File: config.mk
export PLATFORM = asap7
export DESIGN_NAME = fetch_unit
export DESIGN_NICKNAME = d
export VERILOG_FILES = /design/src/rtl/types_pkg.sv /design/src/rtl/fetch_fifo.sv /design/src/rtl/fetch_unit.sv
export SDC_FILE = /design/constraint.sdc
export NUM_CORES = 1
export LEC_CHECK = 0
export BUFFER_PORTS_ARGS = -buffer_cell BUFx2_ASAP7_75t_R
export CAP_MARGIN = 10
export CORE_MARGIN = 0.75
export CORE_UTILIZATION = 40
export CORNER = BC
export DETAILED_ROUTE_END_ITERATION = 8
export MAX_ROUTING_LAYER = M5
export SETUP_SLACK_MARGIN = 15.0
export SYNTH_ARGS = -nofsm -noshare
export SYNTH_HDL_FRONTEND = slang
export SYNTH_HIERARCHICAL = 1
export SYNTH_MINIMUM_KEEP_SIZE = 0
export SYNTH_SLANG_ARGS = --single-unit
File: constraint.sdc
# times in ps, capacitances in fF
create_clock -name clk -period 380 [get_ports clk]
set_input_delay 38 -clock clk [delete_from_list [all_inputs] [get_ports clk]]
set_output_delay 38 -clock clk [all_outputs]
set_load 0.5 [all_outputs]
File: src/rtl/types_pkg.sv
// Shared types for the fetch front end: machine word, instruction-memory index,
// fetch FSM state and the {pc, instr} record carried by the fetch queue.
package types_pkg;

  localparam int unsigned XLEN     = 32;
  localparam int unsigned MEM_SIZE = 64;
  localparam int unsigned ADDR_W   = $clog2(MEM_SIZE);

  typedef logic [XLEN-1:0]   word_t;
  typedef logic [ADDR_W-1:0] address_t;

  typedef enum logic {
    RUN   = 1'b0,
    FAULT = 1'b1
  } fetch_state_t;

  typedef struct packed {
    word_t pc;
    word_t instr;
  } fetch_entry_t;

  // Fetch is only legal for word-aligned addresses inside the instruction memory.
  function automatic logic pc_out_of_range(input word_t pc);
    return (pc >= word_t'(MEM_SIZE * 4)) || (pc[1:0] != 2'b00);
  endfunction

endpackage

File: src/rtl/fetch_fifo.sv
// Two-entry queue of fetched {pc, instr}; entry 0 is always the head.
// Flush wins over push/pop; callers never pop empty or push full without a pop.
module fetch_fifo
  import types_pkg::*;
(
  input  logic         clk,
  input  logic         rst,
  input  logic         push_i,
  input  logic         pop_i,
  input  logic         flush_i,
  input  fetch_entry_t push_data_i,
  output logic [1:0]   count_o,
  output fetch_entry_t head_o
);

  fetch_entry_t [1:0] ent_q, ent_d;
  logic [1:0]         count_q, count_d;
  logic [1:0]         slot;

  always_comb begin
    ent_d   = ent_q;
    count_d = count_q;
    slot    = count_q - {1'b0, pop_i};
    if (flush_i) begin
      count_d = '0;
    end else begin
      if (pop_i) ent_d[0] = ent_q[1];
      // Write slot accounts for the shift caused by a simultaneous pop.
      if (push_i) ent_d[slot[0]] = push_data_i;
      count_d = count_q + {1'b0, push_i} - {1'b0, pop_i};
    end
  end

  always_ff @(posedge clk) begin
    if (rst) begin
      ent_q   <= '0;
      count_q <= '0;
    end else begin
      ent_q   <= ent_d;
      count_q <= count_d;
    end
  end

  assign count_o = count_q;
  assign head_o  = ent_q[0];

endmodule

File: src/rtl/fetch_unit.sv
// Instruction fetch: PC register, RUN/FAULT control and a 2-deep output queue
// toward decode. Memory storage lives outside; imem_instruction is combinational.
module fetch_unit
  import types_pkg::*;
#(
  parameter word_t RESET_PC = 32'h0000_0000
) (
  input  logic     clk,
  input  logic     rst,
  input  logic     redirect_valid,
  input  word_t    redirect_pc,
  output address_t imem_address,
  input  word_t    imem_instruction,
  output logic     out_valid,
  input  logic     out_ready,
  output word_t    out_instr,
  output word_t    out_pc,
  output logic     fetch_fault
);

  fetch_state_t state_q, state_d;
  word_t        pc_q, pc_d;
  logic         pc_bad;
  logic         fetch_en;
  logic         fault_st;
  logic         push, pop, flush;
  logic [1:0]   fifo_count;
  logic         fifo_valid;
  fetch_entry_t fifo_head;
  fetch_entry_t fifo_wdata;

  assign pc_bad       = pc_out_of_range(pc_q);
  assign imem_address = pc_q[ADDR_W+1:2];
  assign fifo_valid   = (fifo_count != 2'd0);

  // A redirect squashes everything else happening in the same cycle.
  assign flush = redirect_valid;
  assign pop   = fifo_valid && out_ready && !redirect_valid;
  assign push  = fetch_en && !redirect_valid;

  always_ff @(posedge clk) begin
    if (rst) state_q <= RUN;
    else     state_q <= state_d;
  end

  always_comb begin
    state_d = state_q;
    if (redirect_valid) begin
      state_d = RUN;
    end else begin
      unique case (state_q)
        RUN:     if (pc_bad) state_d = FAULT;
        FAULT:   state_d = FAULT;
        default: state_d = RUN;
      endcase
    end
  end

  always_comb begin
    fetch_en = 1'b0;
    fault_st = 1'b0;
    unique case (state_q)
      RUN:     fetch_en = !pc_bad && ((fifo_count != 2'd2) || pop);
      FAULT:   fault_st = 1'b1;
      default: fetch_en = 1'b0;
    endcase
  end

  always_comb begin
    pc_d = pc_q;
    if (redirect_valid) pc_d = redirect_pc;
    else if (push)      pc_d = pc_q + 32'd4;
  end

  always_ff @(posedge clk) begin
    if (rst) pc_q <= RESET_PC;
    else     pc_q <= pc_d;
  end

  assign fifo_wdata.pc    = pc_q;
  assign fifo_wdata.instr = imem_instruction;

  fetch_fifo u_fifo (
    .clk         (clk),
    .rst         (rst),
    .push_i      (push),
    .pop_i       (pop),
    .flush_i     (flush),
    .push_data_i (fifo_wdata),
    .count_o     (fifo_count),
    .head_o      (fifo_head)
  );

  // Outputs are forced quiet for the whole reset cycle, not just after the edge.
  assign out_valid   = !rst && fifo_valid;
  assign out_instr   = rst ? '0 : fifo_head.instr;
  assign out_pc      = rst ? '0 : fifo_head.pc;
  assign fetch_fault = !rst && fault_st;

endmodule

==> reports/summary.txt, run 1 <==
gr ovfl total: 0
Post-synth ARST share: 0%
Initial Utilization: 40.5%
Final period util: 97.8%
critical path peak fanout: 127
clock skew: 5.55 ps
clock latency on the worst-skew pair: 65 ps
DR vias: 10300
clock buffer count from CTS: 17
clock tree root buffer cell: BUFx4
final hold slack: 3.99 ps
most numerous cell in the Yosys netlist: INVx1
H-tree levels: 4
wirelength, routed: 3190 um
synthesis-stage register bit count: 163
Slew @ Worst Pin: 278 ps
Critical-path top delay cell: AND4x2
CP top delay family: simple AND/OR/NAND/NOR gates
CP arrival: 425 ps
Synth cell types: 32
Layout area overhead: 7.10%
fin crit period: 372 ps
Post-Syn Nets: 1244
Sink Count: 163
Fmax: 2690 MHz
unrepaired setup endpoints after global routing: no
GPL Wtd Cong: 0.586
crit path from: pc_q[15]$_SDFFE_PP0P_
die width: 20.3 um
Antenna diodes: 0
Pre-antenna DRT Iters: 4
Synth top cells by count: INVx1 (171), BUFx2 (165), DFFHQNx1 (163)
cell taking the most area after synthesis: DFFHQNx1
Max Buffers Root-to-Sink: 2
Max-cap violations: 0
WL/cell: 2.36 um
setup tns final: 0 ps
largest net degree at the start of global routing: 130
Clock Pin Slew Worst Setup and Hold Paths: 16 ps
# resized after CTS: 0
Placed Cells: 1281
type of destination of the critical path: register
Synth Warn #: 33
Synth Flop Type: DFFHQNx1
first-pass GRT wire length: 4920 um
status: finished, final reports clean
WS Path Type: register to register
cell area after synthesis: 142 um2
number of top-level pins: 140
Final Net Count: 1268
Hold Path Origin: redirect_pc[21]
worst min path class: input pin to register
Mapped Cells: 1176
Bufs and invs on worst path: 1
worst path cell trace: AND4x1 > AND5x1 > AND4x2 > AND2x2 > BUFx6f > AO21x1 > AND3x1 > OA211x2
share of layout cells above drive strength 1: 41.5%
Mean Syn Cell Area: 0.121 um2
drt drc: 0
GRT Util Overall: 12.1%
post-layout power: 1430 uW
Final setup viols: 0
R2R depth: 8
DRT iter0 DRCs: 269
Post-CTS Setup Inserts: 0
CP Depth: 8
P per Cell Area: 9420 nW/um2
Startpoint Class: register
dpl hpwl: 1890 um
DIE AREA: 413 um2
Routed Antenna Nets: 0
sequential area share after synthesis: 33.5%
top-area cell type share of the netlist area: 33.5%
Die Span Y: 20.3 um
placed cell areas: 143 um2
final cell count without fillers: 1350
worst endpoint required time: 433 ps
routed vias/inst: 7.66
FF-to-FF End: u_fifo/count_o[1]$_SDFF_PP0_
Core Rows: 69
Hold Vio Cnt, Final: 0
vias in the first global route: 9380
Pins Over Slew Limit: 0
VDD IR-drop max: 3.29 mV
top cells by area, synth: DFFHQNx1 (34%), OA211x2 (11%), AND4x1 (9.5%)
fin area: 152 um2
Core Box Area: 350 um2
Worst slew margin: 13.1%
Worst setup endpoint: u_fifo/count_o[1]$_SDFF_PP0_
Buffers on Ports: 139
critical path's largest stage delay: 43 ps
reg-to-reg slack, setup: 8 ps
Lkg Pwr: 0.100 uW
CTS tree: built
reg2reg start: pc_q[15]$_SDFFE_PP0P_
-- registers in the layout (all words and copies together) (netlist names) --
register	count
u_fifo/ent_q	64
u_fifo/head_o	64
pc_q	32
u_fifo/count_o	2
state_q	1
-- metrics by stage --
step | setup WS [ps] | utilization [%]
detailed placement | 54.9 | 40.9
CTS | 50.4 | 43.4
floorplan | 65.7 | -
global route | 38.3 | 43.4
finish | 8.42 | 43.4
global placement | 54.3 | 40.9
-- per-layer routing --
metal	wire length (um)	track usage (%)	share of wire, %	vias to the layer above
M4	203	2.33	6.4	87
M6	0	-	0	0
M5	77	1.92	2.4	0
M7	0	-	0	-
M1	-	-	-	4090
M2	1400	22.9	44	5649
M3	1510	18.1	47	515
-- how the worst min path moves through the flow --
stage	slack (ps)	cells past startpoint	end
2_1_floorplan	38	1	u_fifo/head_o[37]$_SDFFE_PP0N_
3_3_place_gp	41	1	u_fifo/head_o[37]$_SDFFE_PP0N_
3_5_place_dp	41	1	u_fifo/head_o[37]$_SDFFE_PP0N_
4_1_cts	2	3	pc_q[7]$_SDFFE_PP0P_
5_1_grt	1	3	pc_q[21]$_SDFFE_PP0P_
6_report	4	3	pc_q[21]$_SDFFE_PP0P_
-- logic make-up after synthesis --
group	synth area share [%]
xor gates and xnor gates	0.452
and+or+nand+nor	27.2
buffers and inverters	16.0
DFF	33.5
AOI/OAI and AO/OA	22.7
-- cell usage in the layout, fill, tap and decap left out, types with 2 or more instances in the layout --
cell	n
BUFx2	179
INVx1	167
DFFHQNx1	162
OA211x2	133
AND4x1	132
AND2x2	112
NAND2x1	70
OR3x1	68
AOI221x1	64
AO21x1	28
BUFx10	16
BUFx6f	11
BUFx3	9
NOR2x1	8
INVx2	6
OA21x2	4
INVx3	4
AND5x2	3
AND3x1	3
AND4x2	3
XNOR2x2	3
AND5x1	2
OR2x2	2
AO221x2	2
OR3x4	2
BUFx12	2
BUFx24	2
INVx5	2
AO32x1	2
-- timing repair --
item	4_1_cts	5_1_grt
setup endpoints to repair	0	0
endpoints found under the hold margin	46	0
hold buffers	38	0
-- power breakdown --
| group | leakage [uW] | switching [uW] | internal (uW) |
|---|---|---|---|
| Combinational | 0.0681 | 67.5 | 54.3 |
| Clock | 0.00521 | 271 | 374 |
| Sequential | 0.0268 | 7.51 | 657 |
| Total | 0.100 | 346 | 1090 |
-- tightest hold or removal path, cell delays in order --
cell	delay, ps
BUFx2	10
BUFx2	12
OA211x2	20
-- layout make-up --
cell class,count,area (um2)
fill,1790,198
multi-input combinational,648,71.6
sequential,163,47.5
timing repair buffer,197,15.3
inverter,173,7.65
clock buffer,23,4.86
tap,138,4.02
clock inverter,8,0.933
No activity file was read; power rests on OpenSTA's default activity.
==> run 2: changes to the inputs <==
--- a/config.mk
+++ b/config.mk
@@ -5,6 +5,7 @@
 export SDC_FILE = /design/constraint.sdc
 export NUM_CORES = 1
 export LEC_CHECK = 0
+export ABC_AREA = 1
 export BUFFER_PORTS_ARGS = -buffer_cell BUFx2_ASAP7_75t_R
 export CAP_MARGIN = 10
 export CORE_MARGIN = 0.75
==> reports/summary.txt, run 2 <==
clock latency on the worst-skew pair: 65 ps (about the same)
status: finished, final reports clean
Worst slew margin: 26.2% (+13 points)
sequential area share after synthesis: 30.7% (-2.8 points)
Pre-antenna DRT Iters: 5 (+1)
Final setup viols: 0 (unchanged)
Post-Syn Nets: 1260 (+1.3%)
gr ovfl total: 0 (unchanged)
Initial Utilization: 40.5% (about the same)
synthesis-stage register bit count: 163 (unchanged)
Critical-path top delay cell: DFFHQNx1
setup tns final: 0 ps (unchanged)
Lkg Pwr: 0.106 uW (+5.7%)
Routed Antenna Nets: 0 (unchanged)
grt M4 use: 1.75% (-0.58 points)
clock buffer count from CTS: 17 (unchanged)
Fmax: 2890 MHz (+7.4%)
Synth Warn #: 33 (unchanged)
CP arrival: 402 ps (-23 ps)
GRT Util Overall: 11.2% (-0.89 points)
Buffers on Ports: 139 (unchanged)
WL/cell: 2.16 um (-8.4%)
unrepaired setup endpoints after global routing: no
die width: 21.2 um (+4.1%)
fillcell total: 1959 (+9.4%)
Hold Vio Cnt, Final: 0 (unchanged)
Top Usage Layer GRT: M2
FF/Latch Area: 47.5 um2 (about the same)
Hold Path Origin: imem_instruction[9]
placed cell areas: 157 um2 (+9.5%)
Max Buffers Root-to-Sink: 2 (unchanged)
Hold Path Depth: 4 (+1)
DRT iter0 DRCs: 133 (-51%)
Mean Syn Cell Area: 0.130 um2 (+7.6%)
Max-cap violations: 0 (unchanged)
clock tree root buffer cell: BUFx4
top cells by area, synth: DFFHQNx1 (31%), AOI21x1 (16%), OAI21x1 (10%)
Layout area overhead: 9.57%
Clock Pin Slew Worst Setup and Hold Paths: 14 ps (-2 ps)
Core Rows: 72 (+4.3%)
critical path's largest stage delay: 60 ps (+17 ps)
Final period util: 91.0% (-6.7 points)
wirelength, routed: 3120 um (-2.3%)
commonest non-fill, non-tap cell in the layout: BUFx2
reg-to-reg slack, setup: 34 ps (+26 ps)
Antenna diodes: 0 (unchanged)
DP Worst Slack: 93.7 ps (+38.7 ps)
cell area after synthesis: 155 um2 (+9.1%)
most numerous cell in the Yosys netlist: AOI21x1
final setup margin: 34.0 ps (+25.6 ps)
P per Cell Area: 9060 nW/um2 (-3.8%)
Die Span Y: 21.2 um (+4.1%)
Synth cell types: 31 (-3.1%)
share of layout cells above drive strength 1: 31.3% (-10 points)
VDD IR-drop max: 4.98 mV (+51%)
Synth top cells by count: AOI21x1 (215), INVx1 (168), DFFHQNx1 (163)
cell taking the most area after synthesis: DFFHQNx1
commonest cells after routing, fill and taps aside: BUFx2 (223), AOI21x1 (215), INVx1 (164), DFFHQNx1 (163), OAI21x1 (139)
# resized after CTS: 0 (unchanged)
reg2reg start: u_fifo/count_o[0]$_SDFF_PP0_
largest net degree at the start of global routing: 75 (-42%)
top-area cell type share of the netlist area: 30.7% (-2.8 points)
DR vias: 9807 (-5.2%)
Mapped Cells: 1192 (+1.4%)
final hold slack: 1.47 ps (-2.51 ps)
R2R depth: 10 (+2)
routed vias/inst: 6.81 (-11%)
Slew @ Worst Pin: 236 ps (-41.9 ps)
vias in the first global route: 9446 (+0.70%)
fin area: 169 um2 (+12%)
hold endpoint: u_fifo/head_o[9]$_SDFFE_PP0N_
critical path peak fanout: 74 (-42%)
worst min path class: input pin to register
final core utilization: 44.4% (+0.97 points)
CTS tree: built
GPL Wtd Cong: 0.566 (-3.3%)
fin crit period: 346 ps (-25.6 ps)
Post-synth ARST share: 0% (unchanged)
Synth Flop Type: DFFHQNx1
H-tree levels: 4 (unchanged)
Final Net Count: 1352 (+6.6%)
Core Box Area: 382 um2 (+9.1%)
dpl hpwl: 2050 um (+8.4%)
GRT M3 Usage: 16.5% (-1.6 points)
worst endpoint required time: 436 ps (+3 ps)
CP top delay family: simple AND/OR/NAND/NOR gates
number of top-level pins: 140 (unchanged)
FF-to-FF End: u_fifo/head_o[11]$_SDFFE_PP0N_
Pins Over Slew Limit: 0 (unchanged)
WS Path Type: register to register
Startpoint Class: register
drt drc: 0 (unchanged)
worst path cell trace: INVx2 > INVx1 > NAND3x2 > NAND3x2 > NOR2x2 > AOI21x1 > NOR2x2 > BUFx24 > OAI21x1 > AOI21x1
DIE AREA: 448 um2 (+8.4%)
Bufs and invs on worst path: 3 (+2)
type of destination of the critical path: register
Multi-input gate area: 84.0 um2 (+17%)
clock skew: 5.27 ps (-0.283 ps)
Global Route M2 Usage: 21.6% (-1.3 points)
Sink Count: 163 (unchanged)
first-pass GRT wire length: 5000 um (+1.6%)
run 2: cell count changes in the layout (fill, tap and decap cells not counted), moves of 67 or more:
cell     delta
OA211x2   -132
AND4x1    -132
OAI21x1   +139
AOI21x1   +214
NAND3x1    +85
OR3x1      -67
run 2: kinds of logic (layout without fill, tap and decap cells):
family / after synthesis / count (layout) / share of synthesized area, %
AOI/OAI and AO/OA: 439 / 439 / 35.3
xor gates and xnor gates: 9 / 9 / 0.943
buffers and inverters: 350 / 455 / 15.0
DFF: 163 / 163 / 30.7
and+or+nand+nor: 231 / 231 / 18.0
run 2: area by class of cell:
type	count	share of cell area (%)
Inverter	173	4.68
Sequential cell	163	28.0
Clock inverter	2	0.0860
Clock buffer	30	3.67
Tap cell	144	2.48
Multi-Input combinational cell	679	49.6
Timing Repair Buffer	250	11.5
run 2: timing repair:
item                      in CTS  in global routing
setup buffers                  0                  0
hold endpoints to repair      89                 11
hold buffers                  73                 11
run 2: worst register-to-register path, stage delays in order, from the launching register on:
cell      delay, ps
DFFHQNx1         60
INVx2            15
INVx1            16
NAND3x2          11
NAND3x2          17
NOR2x2           13
AOI21x1          17
NOR2x2           31
BUFx24           42
OAI21x1         106
AOI21x1          10
run 2: stage by stage:
step | power [uW] | cells
2_1_floorplan | 795 | 1192
3_5_place_dp | 824 | 1325
5_1_grt | 1570 | 1441
4_1_cts | 1540 | 1430
3_3_place_gp | 824 | 1325
6_report | 1540 | 1441
run 2: worst max path at each step:
stage | start | end | slack, ps | depth (start not counted)
after floorplan | u_fifo/count_o[0]$_SDFF_PP0_ | u_fifo/ent_q[100]$_SDFFE_PP0P_ | 92 | 14
after global routing | u_fifo/count_o[0]$_SDFF_PP0_ | u_fifo/head_o[8]$_SDFFE_PP0N_ | 25 | 10
after global placement | redirect_valid | u_fifo/count_o[0]$_SDFF_PP0_ | 93 | 7
final | u_fifo/count_o[0]$_SDFF_PP0_ | u_fifo/head_o[11]$_SDFFE_PP0N_ | 34 | 10
after CTS | u_fifo/count_o[0]$_SDFF_PP0_ | u_fifo/ent_q[96]$_SDFFE_PP0P_ | 88 | 10
after detailed placement | u_fifo/count_o[0]$_SDFF_PP0_ | u_fifo/count_o[0]$_SDFF_PP0_ | 94 | 9
run 2: layer usage:
metal	wire length (um)	vias to the layer above
M1	-	4013
M2	1420	5369
M3	1460	339
M4	148	86
M5	80	0
M6	0	0
M7	0	-
run 2: report_power, final:
part / switching [uW] / leakage [uW] / internal (uW) / total [uW]
logic: 101 / 0.0731 / 56.6 / 157
clock network: 257 / 0.00602 / 458 / 715
registers: 6.99 / 0.0268 / 657 / 664
==> run 3: changes to the inputs <==
==> constraint.sdc (replaced) <==
# times in ps, capacitances in fF
create_clock -name clk -period 300 [get_ports clk]
set_input_delay 30 -clock clk [delete_from_list [all_inputs] [get_ports clk]]
set_output_delay 30 -clock clk [all_outputs]
set_load 0.5 [all_outputs]
==> reports/summary.txt, run 3 (synthesis gave the netlist of run 2 again) <==
Routed Antenna Nets: 0 (unchanged)
Antenna diodes: 0 (unchanged)
Fmax: 3730 MHz (+29%)
Final Net Count: 1394 (+3.1%)
commonest cells after routing, fill and taps aside: BUFx2 (256), AOI21x1 (215), INVx1 (164), DFFHQNx1 (163), OAI21x1 (139)
DR top layer: M5
routed vias/inst: 6.80 (about the same)
die width: 21.2 um (unchanged)
worst min path class: input pin to register
Max Buffers Root-to-Sink: 2 (unchanged)
Final setup viols: 0 (unchanged)
Die Span Y: 21.2 um (unchanged)
Worst slew margin: 39.6% (+13 points)
M2 wire length: 1410 um (-1.1%)
Layout area overhead: 11.4%
critical path peak fanout: 46 (-38%)
CP arrival: 328 ps (-75 ps)
Post-CTS Setup Inserts: 0 (unchanged)
status: finished, final reports clean
clock latency on the worst-skew pair: 65 ps (about the same)
fin crit period: 268 ps (-78.1 ps)
Lkg Pwr: 0.108 uW (+2.3%)
vias in the first global route: 9715 (+2.8%)
Hold Vio Cnt, Final: 0 (unchanged)
worst endpoint required time: 360 ps (-76 ps)
largest net degree at the start of global routing: 88 (+17%)
DIE AREA: 448 um2 (unchanged)
type of destination of the critical path: register
placed cell areas: 158 um2 (+0.69%)
Max-cap violations: 0 (unchanged)
M4 Wirelength: 172 um (+16%)
H-tree levels: 4 (unchanged)
unrepaired setup endpoints after global routing: no
first-pass GRT wire length: 5120 um (+2.4%)
setup tns final: 0 ps (unchanged)
clock tree root buffer cell: BUFx4
DRT iter0 DRCs: 149 (+12%)
WL/cell: 2.16 um (-0.30%)
GRT Util Overall: 11.5% (+0.25 points)
commonest non-fill, non-tap cell in the layout: BUFx2
Initial Utilization: 40.5% (unchanged)
number of top-level pins: 140 (unchanged)
Placed Cells: 1334 (+0.68%)
WS Path Type: register to register
Pins Over Slew Limit: 0 (unchanged)
fin area: 172 um2 (+1.7%)
Final period util: 89.3% (-1.7 points)
dpl hpwl: 2070 um (+0.76%)
Core Box Area: 382 um2 (unchanged)
drt drc: 0 (unchanged)
Clock Pin Slew Worst Setup and Hold Paths: 15 ps (about the same)
GPL Wtd Cong: 0.564 (-0.35%)
CTS tree: built
DR vias: 10100 (+2.8%)
Core Rows: 72 (unchanged)
VDD IR-drop max: 5.05 mV (+1.5%)
clock skew: 5.39 ps (+0.123 ps)
Startpoint Class: register
Buffers on Ports: 139 (unchanged)
share of layout cells above drive strength 1: 33.4% (+2.1 points)
Sink Count: 163 (unchanged)
Pre-antenna DRT Iters: 3 (-2)
M3 wire length: 1540 um (+5.4%)
P per Cell Area: 11000 nW/um2 (+22%)
Slew @ Worst Pin: 193 ps (-42.8 ps)
clock buffer count from CTS: 17 (unchanged)
wirelength, routed: 3190 um (+2.5%)
gr ovfl total: 0 (unchanged)
final cell count without fillers: 1481 (+2.8%)
-- run 3: cell types whose count changed in the layout (fill, tap and decap cells not counted), sizes merged --
cell,change
BUF,+38
INV,+2
-- run 3: critical path, cell delays in order (launching register included) --
cell and delay [ps]:
DFFHQNx1 48, INVx6 9, OR3x1 24, NOR2x2 14, NAND3x2 11, NOR2x2 12
BUFx3 55, AOI211x1 39, AOI21x1 21, AOI21x1 9
-- run 3: final cells by class --
cell class	instances	area, um2
flip-flops and latches	163	47.5
multi-input cells	679	84.0
inverters	173	7.93
well taps	144	4.20
clock inverters	4	0.335
clock buffers	26	5.44
repair buffers	292	22.9
fillers	2008	210
-- run 3: where the power goes --
| part | internal, uW | switching (uW) |
|---|---|---|
| Sequential | 831 | 8.83 |
| Clock | 517 | 330 |
| Combinational | 81.3 | 131 |
| Total | 1430 | 470 |
-- run 3: path summary, 6_finish.rpt --
path	startpoint	to	slack [ps]	depth (start not counted)
worst min register to register	u_fifo/ent_q[82]$_SDFFE_PP0P_	u_fifo/head_o[18]$_SDFFE_PP0N_	45	3
worst max register to register	pc_q[22]$_SDFFE_PP0P_	u_fifo/head_o[54]$_SDFFE_PP0N_	32	9
worst max-delay path	pc_q[22]$_SDFFE_PP0P_	u_fifo/head_o[54]$_SDFFE_PP0N_	32	9
worst min-delay path	redirect_pc[14]	pc_q[14]$_SDFFE_PP0P_	3	5
-- run 3: metal layers --
layer / up-vias / global-route usage (%)
M1: 4094 / -
M2: 5548 / 21.3
M3: 356 / 17.5
M4: 79 / 2.35
M5: 0 / 1.73
M6: 0 / -
M7: - / -
-- run 3: timing repair --
item | 4_1_cts | 5_1_grt
hold endpoints to repair | 91 | 0
resized for setup | 0 | 0
hold buffers | 117 | 0
-- run 3: through the flow --
stage / utilization, % / power, uW / hold WS [ps] / setup WS [ps]
6_report: 45.1 / 1900 / 3.39 / 32.1
5_1_grt: 45.1 / 1940 / 0.869 / 18.3
4_1_cts: 45.1 / 1910 / 0.235 / 32.5
3_5_place_dp: 41.4 / 1050 / 45.4 / 32.2
3_3_place_gp: 41.4 / 1050 / 44.9 / 33.8
2_1_floorplan: - / 1010 / 32.9 / 12.1
